$ cat src/rtl/scan_pkg.sv
// rtl/scan_pkg.sv - shared types and constants for the digit scan controller
//
// Purpose : FSM state type and nibble width used by digit_scan_ctrl.
// Ports   : none (package).
package scan_pkg;

  localparam int NIBBLE_W = 4;

  // GUARD keeps the segments dark at the start of a slot so the previous
  // digit's pattern never ghosts onto the newly selected anode.
  typedef enum logic {
    GUARD = 1'b0,
    SHOW  = 1'b1
  } scan_state_t;

endpackage

$ cat src/rtl/digit_scan_ctrl_tick_gen.sv
// rtl/digit_scan_ctrl_tick_gen.sv - slot prescaler producing one tick per digit slot
//
// Purpose : counts 0..PRESCALE-1 while enabled and flags the last cycle of a slot.
// Ports   :
//   clk      in   system clock, rising edge
//   reset_n  in   asynchronous active-low reset
//   enable   in   1 = count, 0 = hold
//   tick     out  1 on the last cycle of each slot (only while enabled)
module tick_gen #(
  parameter int PRESCALE = 100000
) (
  input  logic clk,
  input  logic reset_n,
  input  logic enable,
  output logic tick
);

  localparam int CW = (PRESCALE > 1) ? $clog2(PRESCALE) : 1;

  logic [CW-1:0] count;

  // Decoded from the registered count so the pulse is glitch-free and
  // lines up with the cycle that closes the slot.
  assign tick = enable && (count == CW'(PRESCALE - 1));

  always_ff @(posedge clk or negedge reset_n) begin
    if (!reset_n) begin
      count <= '0;
    end else if (enable) begin
      count <= tick ? '0 : count + CW'(1);
    end
  end

endmodule

$ cat src/rtl/digit_scan_ctrl.sv
// rtl/digit_scan_ctrl.sv - time-multiplexed scan controller for an N-digit 7-segment display
//
// Purpose : steps a digit index once per slot, presents that digit's nibble
//           from a per-frame shadow copy of data_in, and blanks the segments
//           during a guard interval at the start of every slot.
// Option  : define SCAN_LZ_BLANK_EN to also blank leading zero digits.
// Ports   :
//   clk         in   system clock, rising edge
//   reset_n     in   asynchronous active-low reset
//   enable      in   1 = scan, 0 = freeze and blank
//   data_in     in   digit nibbles, digit k = data_in[4k+3:4k]
//   digit_idx   out  current digit index (drives decoder_nbit)
//   digit_val   out  nibble of the current digit from the shadow register
//   blank       out  1 = segments must be off
//   digit_tick  out  one-cycle pulse on the last cycle of each slot
module digit_scan_ctrl
  import scan_pkg::*;
#(
  parameter int N_DIGITS  = 8,
  parameter int IDX_W     = $clog2(N_DIGITS),
  parameter int PRESCALE  = 100000,
  parameter int BLANK_CYC = 16
) (
  input  logic                         clk,
  input  logic                         reset_n,
  input  logic                         enable,
  input  logic [NIBBLE_W*N_DIGITS-1:0] data_in,
  output logic [IDX_W-1:0]             digit_idx,
  output logic [NIBBLE_W-1:0]          digit_val,
  output logic                         blank,
  output logic                         digit_tick
);

  localparam int GW = (PRESCALE > 1) ? $clog2(PRESCALE) : 1;

  logic                         tick;
  logic                         last_digit;
  logic                         lz_blank;
  logic [NIBBLE_W*N_DIGITS-1:0] shadow;
  logic [GW-1:0]                guard_cnt;
  scan_state_t                  state;

  tick_gen #(
    .PRESCALE (PRESCALE)
  ) u_tick_gen (
    .clk     (clk),
    .reset_n (reset_n),
    .enable  (enable),
    .tick    (tick)
  );

  assign digit_tick = tick;
  assign last_digit = (digit_idx == IDX_W'(N_DIGITS - 1));

  // Index wraps explicitly at N_DIGITS-1 so non-power-of-two digit counts
  // never present an index the anode decoder has no digit for.
  always_ff @(posedge clk or negedge reset_n) begin
    if (!reset_n) begin
      digit_idx <= '0;
      shadow    <= '0;
      state     <= GUARD;
      guard_cnt <= '0;
    end else if (enable) begin
      if (tick) begin
        digit_idx <= last_digit ? '0 : digit_idx + IDX_W'(1);
        // Whole-frame snapshot: every digit of the next frame comes from
        // this single sample, so mid-frame data changes never tear.
        if (last_digit) begin
          shadow <= data_in;
        end
        state     <= (BLANK_CYC == 0) ? SHOW : GUARD;
        guard_cnt <= '0;
      end else if (state == GUARD) begin
        if (BLANK_CYC == 0 || guard_cnt == GW'(BLANK_CYC - 1)) begin
          state <= SHOW;
        end
        guard_cnt <= guard_cnt + GW'(1);
      end
    end
  end

  always_comb begin
    digit_val = '0;
    for (int k = 0; k < N_DIGITS; k++) begin
      if (digit_idx == IDX_W'(k)) begin
        digit_val = shadow[k*NIBBLE_W +: NIBBLE_W];
      end
    end
  end

`ifdef SCAN_LZ_BLANK_EN
  // A digit is a leading zero when it and every more significant digit of
  // the shadow frame are zero; digit 0 always shows so "0" stays visible.
  logic upper_nz;

  always_comb begin
    upper_nz = 1'b0;
    for (int k = 0; k < N_DIGITS; k++) begin
      if ((IDX_W'(k) >= digit_idx) && (shadow[k*NIBBLE_W +: NIBBLE_W] != '0)) begin
        upper_nz = 1'b1;
      end
    end
    lz_blank = (digit_idx != '0) && !upper_nz;
  end
`else
  assign lz_blank = 1'b0;
`endif

  assign blank = !enable || (state == GUARD) || lz_blank;

endmodule

$ cat config.mk
export PLATFORM = asap7
export DESIGN_NAME = digit_scan_ctrl
export DESIGN_NICKNAME = d
export VERILOG_FILES = /design/src/rtl/scan_pkg.sv /design/src/rtl/digit_scan_ctrl_tick_gen.sv /design/src/rtl/digit_scan_ctrl.sv
export SDC_FILE = /design/constraint.sdc
export NUM_CORES = 1
export LEC_CHECK = 0
export BUFFER_PORTS_ARGS = -buffer_cell BUFx2_ASAP7_75t_R
export CORE_ASPECT_RATIO = 1.75
export CORE_MARGIN = 1
export CORE_UTILIZATION = 53
export CORNER = TC
export CTS_CLUSTER_SIZE = 20
export DETAILED_ROUTE_END_ITERATION = 10
export PLACE_DENSITY = 0.77
export SYNTH_ARGS = -nofsm -noshare
export SYNTH_HDL_FRONTEND = slang
export SYNTH_SLANG_ARGS = --single-unit
$ cat constraint.sdc
# times in ps, capacitances in fF
create_clock -name clk -period 310 [get_ports clk]
set_input_delay 31 -clock clk [delete_from_list [all_inputs] [get_ports clk]]
set_output_delay 31 -clock clk [all_outputs]
set_load 2 [all_outputs]
$ cat asap7_excerpts/config.mk
# From asap7/config.mk (excerpt)
# A value set with ?= is a default, which the design's own settings replace.
export DONT_USE_CELLS          = *x1p*_ASAP7* *xp*_ASAP7*
export DONT_USE_CELLS          += SDF* ICG*
export IO_PLACER_H             ?= M4
export IO_PLACER_V             ?= M5
export PLACE_DENSITY ?= 0.60
export MIN_ROUTING_LAYER       ?= M2
export MIN_CLK_ROUTING_LAYER   ?= M4
export MAX_ROUTING_LAYER       ?= M7
$ cat asap7_excerpts/tech.lef
# From asap7/lef/asap7_tech_1x_201209.lef (excerpt)
LAYER M1
  TYPE ROUTING ;
  DIRECTION VERTICAL ;
  PITCH 0.036 ;
  WIDTH 0.018 ;
END M1
LAYER M2
  TYPE ROUTING ;
  DIRECTION HORIZONTAL ;
  WIDTH 0.018 ;
  PITCH 0.045 0.036 ;
END M2
LAYER M3
  TYPE ROUTING ;
  DIRECTION VERTICAL ;
  PITCH 0.036 ;
  WIDTH 0.018 ;
END M3
LAYER M4
  TYPE ROUTING ;
  DIRECTION HORIZONTAL ;
  PITCH 0.048 ;
  WIDTH 0.024 ;
END M4
LAYER M5
  TYPE ROUTING ;
  DIRECTION VERTICAL ;
  PITCH 0.048 ;
  WIDTH 0.024 ;
END M5
LAYER M6
  TYPE ROUTING ;
  DIRECTION HORIZONTAL ;
  PITCH 0.064 ;
  WIDTH 0.032 ;
END M6
LAYER M7
  TYPE ROUTING ;
  DIRECTION VERTICAL ;
  PITCH 0.064 ;
  WIDTH 0.032 ;
  TYPE ROUTING ;
  DIRECTION VERTICAL ;
END M7
# From asap7/lef/asap7sc7p5t_28_R_1x_220121a.lef (excerpt)
SITE asap7sc7p5t
  CLASS CORE ;
  SIZE 0.054 BY 0.270 ;
END asap7sc7p5t
$ cat asap7_excerpts/setRC.tcl
# From asap7/setRC.tcl (excerpt)
# kohm/um and fF/um, for estimates until the routed wires are extracted.
set_layer_rc -layer M2 -resistance 4.62311E-02 -capacitance 1.84542E-01
set_layer_rc -layer M3 -resistance 3.63251E-02 -capacitance 1.53955E-01
set_layer_rc -layer M4 -resistance 2.03083E-02 -capacitance 1.89434E-01
set_layer_rc -layer M5 -resistance 1.93005E-02 -capacitance 1.71593E-01
set_layer_rc -layer M6 -resistance 1.18619E-02 -capacitance 1.76146E-01
set_layer_rc -layer M7 -resistance 1.25311E-02 -capacitance 1.47030E-01
set_wire_rc -signal -resistance 3.23151E-02 -capacitance 1.73323E-01
set_wire_rc -clock -resistance 5.13971E-02 -capacitance 1.44549E-01
$ cat asap7_excerpts/cells.lib
/* An excerpt, not the whole library; the values are those that the flow read. Cells: for some kinds
   of gate, the type with the most instances after synthesis (run 1). It also covers part of the
   worst setup path after layout (run 1). Some of that path's arcs have their delay table, in full.
   Where several tables fit an arc's edges, the slowest sets its delay; tables that set no delay on
   this path are left out. Units and nominal conditions, the same in each file, are given once.
   Other cells, attributes and tables are omitted. */
/* asap7/lib/NLDM/asap7sc7p5t_INVBUF_RVT_TT_nldm_220122.lib.gz */
library (asap7sc7p5t_INVBUF_RVT_TT_nldm_211120) {
  delay_model : table_lookup;
  capacitive_load_unit (1,ff);
  leakage_power_unit : "1pW";
  time_unit : "1ps";
  voltage_unit : "1V";
  nom_temperature : 25;
  nom_voltage : 0.7;
  operating_conditions (PVT_0P7V_25C) {
    process : 1;
    temperature : 25;
    voltage : 0.7;
  }
  lu_table_template (delay_template_7x7_x1) {
    variable_1 : input_net_transition;
    variable_2 : total_output_net_capacitance;
  }
  cell (INVx1_ASAP7_75t_R) {
    area : 0.04374;
    pin (Y) {
      direction : output;
      function : "!A";
      max_capacitance : 46.08;
      timing () {
        related_pin : "A";
        timing_sense : negative_unate;
        timing_type : combinational;
        cell_fall (delay_template_7x7_x1) {
          index_1 ("5, 10, 20, 40, 80, 160, 320");
          index_2 ("0.72, 1.44, 2.88, 5.76, 11.52, 23.04, 46.08");
          values ( \
            "6.00518, 8.39622, 13.0781, 22.4237, 41.1426, 78.379, 153.031", \
            "7.71302, 10.1596, 14.8368, 24.1492, 42.761, 80.0613, 154.617", \
            "10.1061, 13.3743, 18.4017, 27.697, 46.399, 83.5346, 158.105", \
            "13.269, 17.8226, 24.5832, 35.049, 53.655, 90.7296, 165.181", \
            "17.3575, 23.7179, 33.1966, 47.1425, 68.0362, 105.158, 179.514", \
            "22.5185, 31.2389, 44.3655, 63.7283, 92.1292, 134.491, 208.906", \
            "28.6074, 40.4989, 58.5851, 85.3283, 124.678, 182.428, 267.697" \
          );
        }
      }
    }
    pin (A) {
      direction : input;
      capacitance : 0.619928;
    }
  }
}
/* asap7/lib/NLDM/asap7sc7p5t_OA_RVT_TT_nldm_211120.lib.gz */
library (asap7sc7p5t_OA_RVT_TT_nldm_211120) {
  lu_table_template (delay_template_7x7_x1) {
    variable_1 : input_net_transition;
    variable_2 : total_output_net_capacitance;
  }
  cell (OA211x2_ASAP7_75t_R) {
    area : 0.11664;
    pin (Y) {
      direction : output;
      function : "(A1 * B * C) + (A2 * B * C)";
      max_capacitance : 92.16;
      timing () {
        related_pin : "C";
        timing_sense : positive_unate;
        timing_type : combinational;
        when : "(A1 * A2 * B)";
        cell_fall (delay_template_7x7_x1) {
          index_1 ("5, 10, 20, 40, 80, 160, 320");
          index_2 ("1.44, 2.88, 5.76, 11.52, 23.04, 46.08, 92.16");
          values ( \
            "37.0058, 41.0607, 47.5157, 58.1901, 77.7215, 115.512, 190.652", \
            "38.6479, 42.7264, 49.1665, 59.8445, 79.4002, 117.215, 192.336", \
            "42.104, 46.1781, 52.5883, 63.3702, 82.926, 120.724, 195.861", \
            "49.774, 53.8421, 60.2916, 71.0875, 90.6308, 128.458, 203.58", \
            "64.0913, 68.2256, 74.6866, 85.4773, 104.973, 142.811, 217.838", \
            "86.499, 91.0953, 98.195, 109.334, 129.061, 166.855, 241.953", \
            "118.42, 123.889, 131.769, 143.737, 163.894, 201.632, 276.585" \
          );
        }
      }
    }
    pin (A1) {
      direction : input;
      capacitance : 0.488092;
    }
    pin (A2) {
      direction : input;
      capacitance : 0.516908;
    }
    pin (B) {
      direction : input;
      capacitance : 0.393812;
    }
    pin (C) {
      direction : input;
      capacitance : 0.404454;
    }
  }
  cell (OA21x2_ASAP7_75t_R) {
    area : 0.10206;
    leakage_power () {
      value : 177.822;
    }
    pin (Y) {
      direction : output;
      function : "(A1 * B) + (A2 * B)";
      max_capacitance : 92.16;
    }
    pin (A1) {
      direction : input;
      capacitance : 0.554684;
    }
    pin (A2) {
      direction : input;
      capacitance : 0.584891;
    }
    pin (B) {
      direction : input;
      capacitance : 0.572654;
    }
  }
}
/* asap7/lib/NLDM/asap7sc7p5t_SEQ_RVT_TT_nldm_220123.lib */
library (asap7sc7p5t_SEQ_RVT_TT_nldm_220123) {
  cell (DFFASRHQNx1_ASAP7_75t_R) {
    area : 0.37908;
    leakage_power () {
      value : 288.555;
    }
    pin (QN) {
      direction : output;
      function : "IQN";
      max_capacitance : 46.08;
    }
    pin (CLK) {
      direction : input;
      capacitance : 0.462899;
    }
    pin (D) {
      direction : input;
      capacitance : 0.561679;
    }
    pin (RESETN) {
      direction : input;
      capacitance : 0.73979;
    }
    pin (SETN) {
      direction : input;
      capacitance : 1.07945;
    }
    ff (IQN,IQNN) {
      clear : "!SETN";
      clocked_on : "CLK";
      next_state : "!D";
      preset : "!RESETN";
    }
  }
}
/* asap7/lib/NLDM/asap7sc7p5t_SIMPLE_RVT_TT_nldm_211120.lib.gz */
library (asap7sc7p5t_SIMPLE_RVT_TT_nldm_211120) {
  cell (NAND2x1_ASAP7_75t_R) {
    area : 0.08748;
    leakage_power () {
      value : 91.2355;
    }
    pin (Y) {
      direction : output;
      function : "(!A) + (!B)";
      max_capacitance : 46.08;
    }
    pin (A) {
      direction : input;
      capacitance : 0.990183;
    }
    pin (B) {
      direction : input;
      capacitance : 0.990331;
    }
  }
  cell (OR4x1_ASAP7_75t_R) {
    area : 0.10206;
    leakage_power () {
      value : 88.8269;
    }
    pin (Y) {
      direction : output;
      function : "(A) + (B) + (C) + (D)";
      max_capacitance : 46.08;
    }
    pin (A) {
      direction : input;
      capacitance : 0.596175;
    }
    pin (B) {
      direction : input;
      capacitance : 0.551855;
    }
    pin (C) {
      direction : input;
      capacitance : 0.547777;
    }
    pin (D) {
      direction : input;
      capacitance : 0.567232;
    }
  }
}
# After elaboration in Yosys (flattened, before gate mapping)
# Cells that the tools add are included.
# totals
regBits	70
latchBits	0
ram_bits	0
romBits	0
input_bits	35
output_inout_bits	9
elab_cells	41
n_memories	0
# op_classes
n_addsub	3
n_mul	0
n_div	0
magnitude_cmp	0
n_eq_ne	10
n_shift	0
muxes	15
n_bitwise	1
n_reduce_logical	7
# ops
op	n
$mux W17	3
$add A17 B1 Y17 const B	2
$mux W4	8
$eq A17 B17 Y1 const B	1
$eq A17 B4 Y1 const B	1
$eq A3 B3 Y1 const B	4
$eq A3 B2 Y1 const B	2
$reduce_and A2 Y1	2
$add A3 B1 Y3 const B	1
$eq A3 B1 Y1 const B	1
$logic_not A3 Y1	1
$mux W1	3
$mux W3	1
$reduce_and A3 Y1	1
$ne A2 B1 Y1 const B	1
$logic_and A1 B1 Y1	1
$logic_not A1 Y1	1
$logic_or A1 B1 Y1	1
$not A1 Y1	1

# Depth between registers and ports, before layout
# Gate-level depths: netlist (run 1).
# logic_depth
word_depth	9
depth_mapped	9
mapped_depth_nobuf	5

# Modules after synthesis
# From an unflattened synthesis (run 1), not the netlist that was laid out.
# unflattened
cells_unflattened	361
hier_area_um2	54.340
# by_module_without_submodules
mod	instances	cells_each	area_per_inst_um2	seq_area_each_um2
digit_scan_ctrl	1	282	41.480	20.091
tick_gen	1	79	12.860	6.444

# Worst setup path before layout (run 1)
# OpenSTA, ideal clock, no wires.
# synth_path
path_kind	reg2reg
startpoint	register u_tick_gen.count[2]
endpoint	register shadow[19]
setup_time_ps	18.8
arrival_time_ps	312.2
required_time_ps	291.2
path_slack_ps	-20.9
path_stages_with_launch	9
path_buffers	3
synth_period_minus_slack_ps	330.9
path_cell_list	DFFASRHQNx1 -> OR4x1 -> OR5x1 -> BUFx6f -> OR4x1 -> BUFx6f -> BUFx12f -> NAND2x1 -> OA21x2
# synth_via
elab_chain_len	3
# synth_lines
item	line	text
from (decl)	digit_scan_ctrl_tick_gen.sv:20	logic [CW-1:0] count;
from (signal assigned)	digit_scan_ctrl_tick_gen.sv:30	count <= tick ? '0 : count + CW'(1);
$eq A17 B17 Y1	digit_scan_ctrl_tick_gen.sv:24	assign tick = enable && (count == CW'(PRESCALE - 1));
$logic_and A1 B1 Y1	digit_scan_ctrl_tick_gen.sv:24	
$reduce_and A3 Y1 (no line)	--	
to (signal assigned)	digit_scan_ctrl.sv:69	shadow <= data_in;
to (decl)	digit_scan_ctrl.sv:39	logic [NIBBLE_W*N_DIGITS-1:0] shadow;
# Every way passes these cells.
# A chain may end at the register's enable or synchronous reset.

# Final worst setup path (run 1)
# layout_path
startpoint	register digit_idx[2]
endpoint	output digit_val[0]
# layout_via
elab_chain_len	9
word_cells_on_any_way	16
classes_between	eq/ne (7); mux (8); reduce/logical (1)
# layout_lines
item	line	text
from (decl)	digit_scan_ctrl.sv:28	output logic [IDX_W-1:0] digit_idx,
from (signal assigned)	digit_scan_ctrl.sv:65	digit_idx <= last_digit ? '0 : digit_idx + IDX_W'(1);
$logic_not A3 Y1	digit_scan_ctrl.sv:85	if (digit_idx == IDX_W'(k)) begin
$mux W4 (7 in a row)	digit_scan_ctrl.sv:85	
$mux W4 *	digit_scan_ctrl.sv:85	
to (decl)	digit_scan_ctrl.sv:29	output logic [NIBBLE_W-1:0] digit_val,
# Mark *: on every way between the ends. The rest lies on a longest branch, timed or not.

# Use of the excerpt's cells after synthesis (run 1)
# synth_cells_by_type
cell_type	n	total_area_um2
DFFASRHQNx1	70	26.536
NAND2x1	47	4.112
OA21x2	36	3.674
OR4x1	26	2.654
INVx1	16	0.700
OA211x2	4	0.467
other types (24)	145	15.892
all cells	344	54.033

# Worst setup path after layout (run 1), arc by arc
# Loads are pin plus wire capacitance. Wire resistance can move a delay away from a plain table lookup.
# layout_launch
path_kind	reg2out
launch_clk_at_ps	61.6
# layout_arcs
cell_type	arc	edges	input_wire_delay_ps	input_slew_ps	output_load_fF	arc_delay_ps	t_out_ps
DFFASRHQNx1	CLK -> QN	rise -> rise	0.0	23.6	2.71	70.0	131.6
INVx1	A -> Y	rise -> fall	0.2	38.2	3.71	26.9	158.6
OR4x1	B -> Y	fall -> fall	0.3	33.6	0.43	39.1	198.0
OA211x2	C -> Y	fall -> fall	0.0	11.9	0.52	36.7	234.7
OA211x2	B -> Y	fall -> fall	0.0	12.3	1.09	36.6	271.3
NAND2x1	B -> Y	fall -> rise	0.1	14.0	0.81	11.8	283.2
BUFx3	A -> Y	rise -> rise	0.1	15.8	2.14	20.1	303.4
# layout_capture
arrival_time_ps	303.5
required_time_ps	279.0
path_slack_ps	-24.5

==> flow_summary.yaml, run 1 <==
status:
  outcome: "complete, but fails checks"
  violations_in_the_final_reports: "negative setup slack"
logic_synthesis:
  yosys_register_bits: 70
  synth_most_common_cell: "DFFASRHQNx1"
  synthesis.area_um2: 54.0
  synth.yosys.seq_area_share: 0.491
  synthesis.instances: 344
  synth.lib_cells_used.distinct: 30
  synth_flop_cell: "DFFASRHQNx1"
  dominant_cell_type_by_area_after_synthesis: "DFFASRHQNx1"
  yosys_warnings: 1
  synthTopCellsByCount: "DFFASRHQNx1 (70), NAND2x1 (47), OA21x2 (36)"
  synth.top_cells.by_area: "DFFASRHQNx1 (49%), NAND2x1 (7.6%), OA21x2 (6.8%), OR4x1 (4.9%), XNOR2x2 (3.9%)"
  async_flop_share: 1.00
  syn_avg_cell_area_um2: 0.157
  post-synth-top-area-fraction: 0.491
worst_setup_path:
  cp_data_arrival_time_ps: 304
  cp_max_fo: 5
  end_kind: "primary output"
  timing.critical_path.mode_cell: "OA211x2"
  setup.worst_path.start_class: "register"
  cp_top_family: "compound AO/OA/AOI/OAI gates"
  critical_path.cell_chain: "INVx1, OR4x1, OA211x2, OA211x2, NAND2x1, BUFx3"
  crit_required_ps: 279
  setup.worst_path.class: "reg -> out"
  peak_per_stage_delay_on_the_critical_path_ps: 70
  path_buf_inv: 2
  crit_path_top_delay_cell: "DFFASRHQNx1"
power:
  netSwitchingFraction: 0.312
  pwr-share-comb: 0.305
  p_int_mw: 0.509
  max-vdd-ir-drop_v: 0.00352
  p_clk_frac: 0.247
  power_density_mw_per_mm2: 10600
  static-leakage-power_nw: 50.2
  switching_power_mw: 0.231
  sequential_fraction_of_design_power: 0.449
placed_design:
  post_dp_cell_area_um2: 64.2
  io_buffer_count: 43
  dp_hpwl_um: 815
  dp_worst_setup_slack_ps: 15.8
  place_inst: 572
  gpl.final_weighted_congestion: 0.580
clock_network:
  tritoncts: "built"
  clock_tree.root_cell: "BUFx4"
  clk-insertion-delay-late_ps: 62
  clkSinkCount: 70
  cts.reportedPaths.clkPinSlew_ps: 24
  ctsLongestPathBuffers: 2
  cts_max_level: 3
  numCtsBuffers: 9
grt:
  overflow: 0
  wire_length_of_the_first_global_routing_pass_mm: 1.75
  gr-usage-all-layers: 0.0949
  grt_max_degree: 47
  grt_pass1_vias: 3905
final_layout:
  multi_input_area_um2: 24.6
  finalNetCount: 566
  seqCellArea_um2: 26.5
  post_layout_inst_area_um2: 69.8
  area.growth.synth_to_final_pct: 29.2
  diodes: 0
  nFillCells: 461
  post_layout_nonfiller_instances: 633
  post_route_cells_drive_above_1_share: 0.426
sta:
  setup_repair_after_global_routing_missed_its_margin: "true"
  postLayoutSetupSlackWorst_ps: -24.5
  clock_skew_ps: 4.01
  post-route-period-util: 1.08
  post-route-min-period_ps: 335
  setup_viol_count_final: 4
  tns_ps: -75.3
  slew_headroom: 0.723
  hold_slack_ps: 5.41
  finalMaxSlewViolations: 0
  fmax_mhz: 2990
  max_slew.worst_pin.slew_ps: 88.7
  hold_violations: 0
die:
  chipWidth_um: 9.63
  pin_count: 44
  fp.dieArea_um2: 148
  placeableCoreArea_um2: 100
  starting_density_of_the_core: 0.540
  die_height_um: 15.4
  num_rows: 49
detailed_routing:
  drc: 0
  route.detailed.vias_per_inst: 6.09
  first_pass_iters: 3
  wl_mm: 1.08
  num_vias: 3857
  ant_nets: 0
  avgRoutedWirePerCell_um: 1.71
  iteration_0_drc_count_of_the_detailed_router: 28
min_path:
  hp-class: "in -> reg"
flow_run:
  timing.max_cap.violations: 0
kinds of logic after synthesis:
family | share of synthesized area
flops | 0.491
buf+inv | 0.0545
other cells | 0.000809
xor+xnor | 0.0594
simple gates | 0.253
compound gates | 0.142
cell usage in the layout, fill, tap and decap left out:
| master | n |
|---|---|
| BUFx2 | 75 |
| AND2x2 | 11 |
| NAND2x1 | 46 |
| NOR3x1 | 2 |
| TIEHIx1 | 70 |
| OR2x2 | 10 |
| OAI21x1 | 14 |
| OA22x2 | 1 |
| AOI21x1 | 3 |
| OR3x1 | 20 |
| INVx1 | 16 |
| AO222x2 | 1 |
| OR4x1 | 26 |
| AND3x1 | 13 |
| XOR2x2 | 7 |
| BUFx4 | 9 |
| BUFx10 | 2 |
| NOR2x1 | 12 |
| DFFASRHQNx1 | 70 |
| XNOR2x2 | 13 |
| BUFx12f | 1 |
| BUFx6f | 4 |
| BUFx3 | 44 |
| AND4x1 | 2 |
| AND5x1 | 3 |
| OA31x2 | 1 |
| OA21x2 | 36 |
| NAND2x2 | 1 |
| OR5x1 | 2 |
| INVx5 | 2 |
| AO21x1 | 8 |
| AO33x2 | 2 |
| INVx3 | 2 |
| BUFx4f | 2 |
| OA211x2 | 4 |
final timing paths:
kind,from,end,slack (ps),cells past startpoint
setup / recovery,digit_idx[2],digit_val[0],-25,6
hold / removal,data_in[15],shadow[15],5,3
setup reg to reg,digit_idx[2],shadow[31],4,7
hold reg to reg,guard_cnt[8],guard_cnt[8],61,1
max in group asynchronous,reset_n,guard_cnt[14],221,5
min in group asynchronous,reset_n,guard_cnt[8],11,4
stage by stage:
step                       util  power, mW
after global routing      0.698      0.763
final                     0.698      0.740
after global placement    0.642      0.539
after CTS                 0.694      0.729
after detailed placement  0.642      0.542
after floorplan               -      0.479
tightest hold or removal path, delay by kind of cell:
kind / cells / cell delay [ps]
AO/OA/AOI/OAI: 1 / 22
buffers and inverters: 2 / 32
power groups by stage:
stage	logic [mW]	registers (mW)	clock network, mW
final	0.226	0.332	0.182
after global placement	0.199	0.340	0
after global routing	0.235	0.336	0.192
after CTS	0.212	0.334	0.183
after detailed placement	0.201	0.341	0
after floorplan	0.132	0.347	0
final cells by class:
cell class	instances	area share
clock buffers	11	0.0190
inverters	16	0.0100
clock inverters	4	0.00501
flip-flops and latches	70	0.380
tie cells	70	0.0439
multi-input cells	238	0.352
well taps	98	0.0409
repair buffers	126	0.149
metal layers:
metal	part of all wire	wire, um	global-route usage
M7	0	0	0
M6	0	0	0
M5	0.042	45	0.0344
M4	0.068	74	0.0202
M3	0.61	661	0.235
M2	0.28	301	0.164
state kept, by name, summed over array words and instances (netlist names):
| register | cells |
|---|---|
| digit_idx | 3 |
| u_tick_gen.count | 17 |
| shadow | 32 |
| state | 1 |
| guard_cnt | 17 |
repair_timing:
action / CTS / global route
resized for setup: 7 / 2
hold buffers: 36 / 0
hold endpoints to repair: 56 / 0
setup buffers: 6 / 5
endpoints found under the setup margin: 4 / 11
pin swaps: 6 / 1
cloned: 1 / 0
(Power assumes the default switching activity.)
==> run 2: changes to the inputs <==
--- a/config.mk
+++ b/config.mk
@@ -8,11 +8,10 @@
 export BUFFER_PORTS_ARGS = -buffer_cell BUFx2_ASAP7_75t_R
 export CORE_ASPECT_RATIO = 1.75
 export CORE_MARGIN = 1
-export CORE_UTILIZATION = 53
+export CORE_UTILIZATION = 30
 export CORNER = TC
 export CTS_CLUSTER_SIZE = 20
 export DETAILED_ROUTE_END_ITERATION = 10
-export PLACE_DENSITY = 0.77
 export SYNTH_ARGS = -nofsm -noshare
 export SYNTH_HDL_FRONTEND = slang
 export SYNTH_SLANG_ARGS = --single-unit
==> run 2 against run 1 <==
Compared with the run above: the flow still finishes with violations (negative setup slack); cell count grew 5.4%; critical path type unchanged; clock skew rose by 0.64 ps; total power fell by 3.2%; first-iteration DRC count increased by 100%; critical path depth unchanged; sequential power barely moved; via count up 0.88%.
==> flow_summary.yaml, run 2 (same netlist as run 1, synthesis figures left out) <==
power:
  netSwitchingFraction: 0.330
  pwr-share-comb: 0.301
  max-vdd-ir-drop_v: 0.00282
  sequential_fraction_of_design_power: 0.465
  switching_power_mw: 0.236
  p_int_mw: 0.480
  power_density_mw_per_mm2: 10100
  p_clk_frac: 0.234
  power.total_mw: 0.716
  static-leakage-power_nw: 51.5
final_layout:
  number_of_flip_flops_in_the_largest_register: 32
  multi_input_area_um2: 24.6
  layout.cells.most_common: "BUFx2"
  diodes: 0
  seqCellArea_um2: 26.5
  max_flop_register: "shadow"
  area.growth.synth_to_final_pct: 31.5
  post_layout_inst_area_um2: 71.1
  mostFrequentLayoutCells: "BUFx2 (78), DFFASRHQNx1 (70), TIEHIx1 (70)"
  finalNetCount: 567
  nFillCells: 867
  post_route_cells_drive_above_1_share: 0.432
  largest_registers: "shadow x32, guard_cnt x17, u_tick_gen.count x17"
worst_setup_path:
  peak_per_stage_delay_on_the_critical_path_ps: 75
  critical_path.cell_chain: "BUFx6f, OR4x1, OA211x2, OA211x2, NAND2x1, BUFx3"
  setup.worst_path.start_class: "register"
  cp_data_arrival_time_ps: 306
  end_kind: "primary output"
  rr_endpoint: "shadow[31]"
  timing.critical_path.mode_cell: "OA211x2"
  cp_max_fo: 4
  worst-r2r-cell-count: 6
  crit_required_ps: 279
  rr_startpoint: "u_tick_gen.count[1]"
  cp_top_family: "flip-flops"
  crit_path_top_delay_cell: "DFFASRHQNx1"
  path_buf_inv: 2
  setup.worst_path.class: "reg -> out"
  worst-r2r-setup-slack_ps: 4
detailed_routing:
  ant_nets: 0
  num_vias: 3891
  route.detailed.vias_per_inst: 5.83
  wl_mm: 1.15
  first_pass_iters: 3
  wl_m2_um: 383
  m3_wirelength_um: 676
  wl_m4_um: 59
  avgRoutedWirePerCell_um: 1.72
  drc: 0
  iteration_0_drc_count_of_the_detailed_router: 57
min_path:
  hp-class: "in -> reg"
  worstHoldPathCells: 3
  hold_start: "data_in[23]"
  min_to: "shadow[23]"
placed_design:
  dp_hpwl_um: 835
  post_dp_cell_area_um2: 65.0
  io_buffer_count: 43
  gpl.final_weighted_congestion: 0.507
sta:
  finalMaxSlewViolations: 0
  fmax_mhz: 2960
  hold_slack_ps: 3.86
  setup_viol_count_final: 4
  max_slew.worst_pin.slew_ps: 107
  tns_ps: -86.9
  slew_headroom: 0.666
  clock_skew_ps: 4.65
  hold_violations: 0
  post-route-min-period_ps: 337
  setup_repair_after_global_routing_missed_its_margin: "true"
  postLayoutSetupSlackWorst_ps: -27.4
  post-route-period-util: 1.09
clock_network:
  ctsLongestPathBuffers: 2
  cts.reportedPaths.clkPinSlew_ps: 26
  clock_tree.root_cell: "BUFx4"
  numCtsBuffers: 9
  clk-insertion-delay-late_ps: 64
  clkSinkCount: 70
  tritoncts: "built"
  cts_max_level: 3
die:
  pin_count: 44
  fp.dieArea_um2: 240
  chipWidth_um: 12.1
  placeableCoreArea_um2: 177
  num_rows: 65
  starting_density_of_the_core: 0.305
  die_height_um: 19.8
status:
  violations_in_the_final_reports: "negative setup slack"
  outcome: "complete, but fails checks"
grt:
  gr-usage-all-layers: 0.0580
  wire_length_of_the_first_global_routing_pass_mm: 1.81
  grt_max_degree: 44
  overflow: 0
  grt_pass1_vias: 3750
flow_run:
  timing.max_cap.violations: 0
run 2: worst max-delay path by stage:
stage                              startpoint      endpoint  slack (ps)  cells past startpoint
final                            digit_idx[1]  digit_val[0]         -27                      6
after floorplan           u_tick_gen.count[2]    shadow[19]         -12                      8
after CTS                        digit_idx[1]  digit_val[0]         -29                      6
after global placement    u_tick_gen.count[3]    shadow[29]          15                      6
after global routing             digit_idx[2]  digit_val[0]         -37                      6
after detailed placement  u_tick_gen.count[3]    shadow[29]          13                      6
run 2: stage by stage:
| step | worst slack [ps] | utilization | instances |
|---|---|---|---|
| finish | -27.4 | 0.401 | 667 |
| floorplan | -11.7 | - | 413 |
| global route | -37.1 | 0.401 | 667 |
| CTS | -29.5 | 0.396 | 660 |
| global placement | 15.5 | 0.367 | 601 |
| detailed placement | 13.4 | 0.367 | 601 |
run 2: what timing repair did:
item                       CTS  global route
gates cloned                 1             3
setup endpoints to repair    5            17
resized for setup           11             9
pin swaps                    3             2
hold buffers                35             2
hold endpoints to repair    59             2
setup buffers                7             2
run 2: routing by layer:
| metal | track usage | vias up | part of all wire |
|---|---|---|---|
| M7 | 0 | - | 0 |
| M2 | 0.113 | 2214 | 0.33 |
| M4 | 0.0144 | 29 | 0.051 |
| M1 | - | 1496 | - |
| M6 | 0 | 0 | 0 |
| M3 | 0.136 | 152 | 0.59 |
| M5 | 0.0155 | 0 | 0.027 |
run 2: power by group through the flow:
| stage | Clock (mW) | Combinational, mW | Sequential [mW] |
|---|---|---|---|
| 6_report | 0.168 | 0.216 | 0.333 |
| 4_1_cts | 0.171 | 0.215 | 0.334 |
| 3_5_place_dp | 0 | 0.201 | 0.341 |
| 2_1_floorplan | 0 | 0.132 | 0.347 |
| 5_1_grt | 0.180 | 0.226 | 0.337 |
| 3_3_place_gp | 0 | 0.199 | 0.340 |
run 2: cell type report:
| cell class | instances | share of cell area |
|---|---|---|
| clock buffers | 9 | 0.0129 |
| clock inverters | 7 | 0.00841 |
| inverters | 16 | 0.0101 |
| multi-input cells | 238 | 0.346 |
| flip-flops and latches | 70 | 0.373 |
| well taps | 130 | 0.0533 |
| tie cells | 70 | 0.0431 |
| repair buffers | 127 | 0.153 |
run 2: worst reg2reg max path, stage delays in order (launching register included):
cell and delay [ps]:
DFFASRHQNx1 64, OR4x1 41, OR5x1 43, OR4x2 68, BUFx3 36, NAND2x1 14, OA21x2 23
==> run 3: changes to the inputs <==
--- a/config.mk
+++ b/config.mk
@@ -10,8 +10,9 @@
 export CORE_MARGIN = 1
 export CORE_UTILIZATION = 30
 export CORNER = TC
-export CTS_CLUSTER_SIZE = 20
+export CTS_CLUSTER_SIZE = 28
 export DETAILED_ROUTE_END_ITERATION = 10
+export GPL_TIMING_DRIVEN = 0
 export SYNTH_ARGS = -nofsm -noshare
 export SYNTH_HDL_FRONTEND = slang
 export SYNTH_SLANG_ARGS = --single-unit
==> run 3 against run 2 <==
Compared with the run above: setup slack worse by 3.0 ps; the run still ends with negative setup slack unresolved; hold slack improved by 0.46 ps; total power up 5.1%; first-iteration DRC count up 67%; sequential cell count did not move; critical endpoint unchanged; cell area up 7.1%.
==> flow_summary.yaml, run 3 (same netlist as run 1, synthesis figures left out) <==
status:
  outcome: "complete, but fails checks"
  violations_in_the_final_reports: "negative setup slack"
final_layout:
  mostFrequentLayoutCells: "BUFx2 (78), DFFASRHQNx1 (70), TIEHIx1 (70)"
  post_route_cells_drive_above_1_share: 0.500
  number_of_flip_flops_in_the_largest_register: 32
  finalNetCount: 578
  post_layout_nonfiller_instances: 678
  largest_registers: "shadow x32, guard_cnt x17, u_tick_gen.count x17"
  layout.cells.most_common: "BUFx2"
  post_layout_inst_area_um2: 76.1
  final_core_util: 0.430
  diodes: 0
  area.growth.synth_to_final_pct: 40.9
  max_flop_register: "shadow"
die:
  placeableCoreArea_um2: 177
  starting_density_of_the_core: 0.305
  fp.dieArea_um2: 240
  chipWidth_um: 12.1
  die_height_um: 19.8
  num_rows: 65
  pin_count: 44
sta:
  hold_slack_ps: 4.32
  tns_ps: -216
  slew_headroom: 0.755
  post-route-period-util: 1.10
  postLayoutSetupSlackWorst_ps: -30.3
  clock_skew_ps: 3.63
  finalMaxSlewViolations: 0
  setup_viol_count_final: 33
  setup_repair_after_global_routing_missed_its_margin: "true"
  fmax_mhz: 2940
  max_slew.worst_pin.slew_ps: 78.5
  post-route-min-period_ps: 340
  hold_violations: 0
detailed_routing:
  drc: 0
  route.detailed.vias_per_inst: 5.80
  wl_m2_um: 380
  wl_m4_um: 63
  avgRoutedWirePerCell_um: 1.76
  first_pass_iters: 3
  ant_nets: 0
  iteration_0_drc_count_of_the_detailed_router: 95
  num_vias: 3932
  wl_mm: 1.19
  m3_wirelength_um: 717
power:
  power_density_mw_per_mm2: 9880
  static-leakage-power_nw: 62.8
  max-vdd-ir-drop_v: 0.00365
  power.total_mw: 0.752
placed_design:
  gpl.final_weighted_congestion: 0.494
  post_dp_cell_area_um2: 64.0
  io_buffer_count: 42
  dp_hpwl_um: 834
  dp_worst_setup_slack_ps: -29.2
  place_inst: 585
worst_setup_path:
  cp_data_arrival_time_ps: 309
  setup.worst_path.start_class: "register"
  end_kind: "primary output"
  crit_required_ps: 279
  setup.worst_path.class: "reg -> out"
  cp_max_fo: 4
min_path:
  hp-class: "in -> reg"
flow_run:
  timing.max_cap.violations: 0
clock_network:
  numCtsBuffers: 9
  tritoncts: "built"
  clk-insertion-delay-late_ps: 63
  ctsLongestPathBuffers: 2
  cts.reportedPaths.clkPinSlew_ps: 24
  clkSinkCount: 70
  cts_max_level: 3
  clock_tree.root_cell: "BUFx4"
grt:
  grt_pass1_vias: 3909
  wire_length_of_the_first_global_routing_pass_mm: 1.91
  overflow: 0
  gr-usage-all-layers: 0.0622
  grt_max_degree: 71
run 3: changes by cell type in the layout (fill, tap and decap cells not counted), sizes merged:
cell and change:
INV -3, BUF +14
run 3: metal layers:
metal / share of wire / up-vias / global-route usage
M1: - / 1517 / -
M2: 0.32 / 2224 / 0.115
M3: 0.60 / 159 / 0.149
M4: 0.053 / 32 / 0.0158
M5: 0.027 / 0 / 0.0187
M6: 0 / 0 / 0
M7: 0 / - / 0
run 3: layout make-up:
class	count	area, um2
tie	70	3.06
clock buffer	12	1.50
multi-input combinational	238	26.4
fill	874	101
timing repair buffer	121	11.3
clock inverter	4	0.321
sequential	70	26.5
inverter	16	0.773
buffer	17	2.41
tap	130	3.79
run 3: final timing paths:
| path | slack (ps) | startpoint | to | cells past startpoint |
|---|---|---|---|---|
| max in group asynchronous | 246 | reset_n | guard_cnt[4] | 5 |
| min | 4 | data_in[23] | shadow[23] | 3 |
| min reg2reg | 63 | guard_cnt[8] | guard_cnt[8] | 1 |
| min in group asynchronous | 11 | reset_n | shadow[6] | 4 |
| max reg2reg | -8 | u_tick_gen.count[0] | shadow[21] | 7 |
| max | -30 | digit_idx[1] | digit_val[0] | 6 |
run 3: timing repair:
action / in CTS / in global routing
endpoints found under the hold margin: 33 / 17
setup buffers: 25 / 11
gates cloned: 5 / 0
pin swaps: 13 / 15
hold buffers: 33 / 3
setup endpoints to repair: 41 / 43
resized for setup: 71 / 10
run 3: critical path: stages, from the launching register on:
cell         delay, ps
DFFASRHQNx1         78
BUFx3               30
OR4x1               35
OA211x2             35
OA211x2             37
NAND2x1             11
BUFx3               20
run 3: report_power, final:
| part | total, mW | internal, mW | switching [mW] |
|---|---|---|---|
| clock network | 0.194 | 0.0956 | 0.0984 |
| logic | 0.217 | 0.131 | 0.0861 |
| registers | 0.341 | 0.292 | 0.0485 |
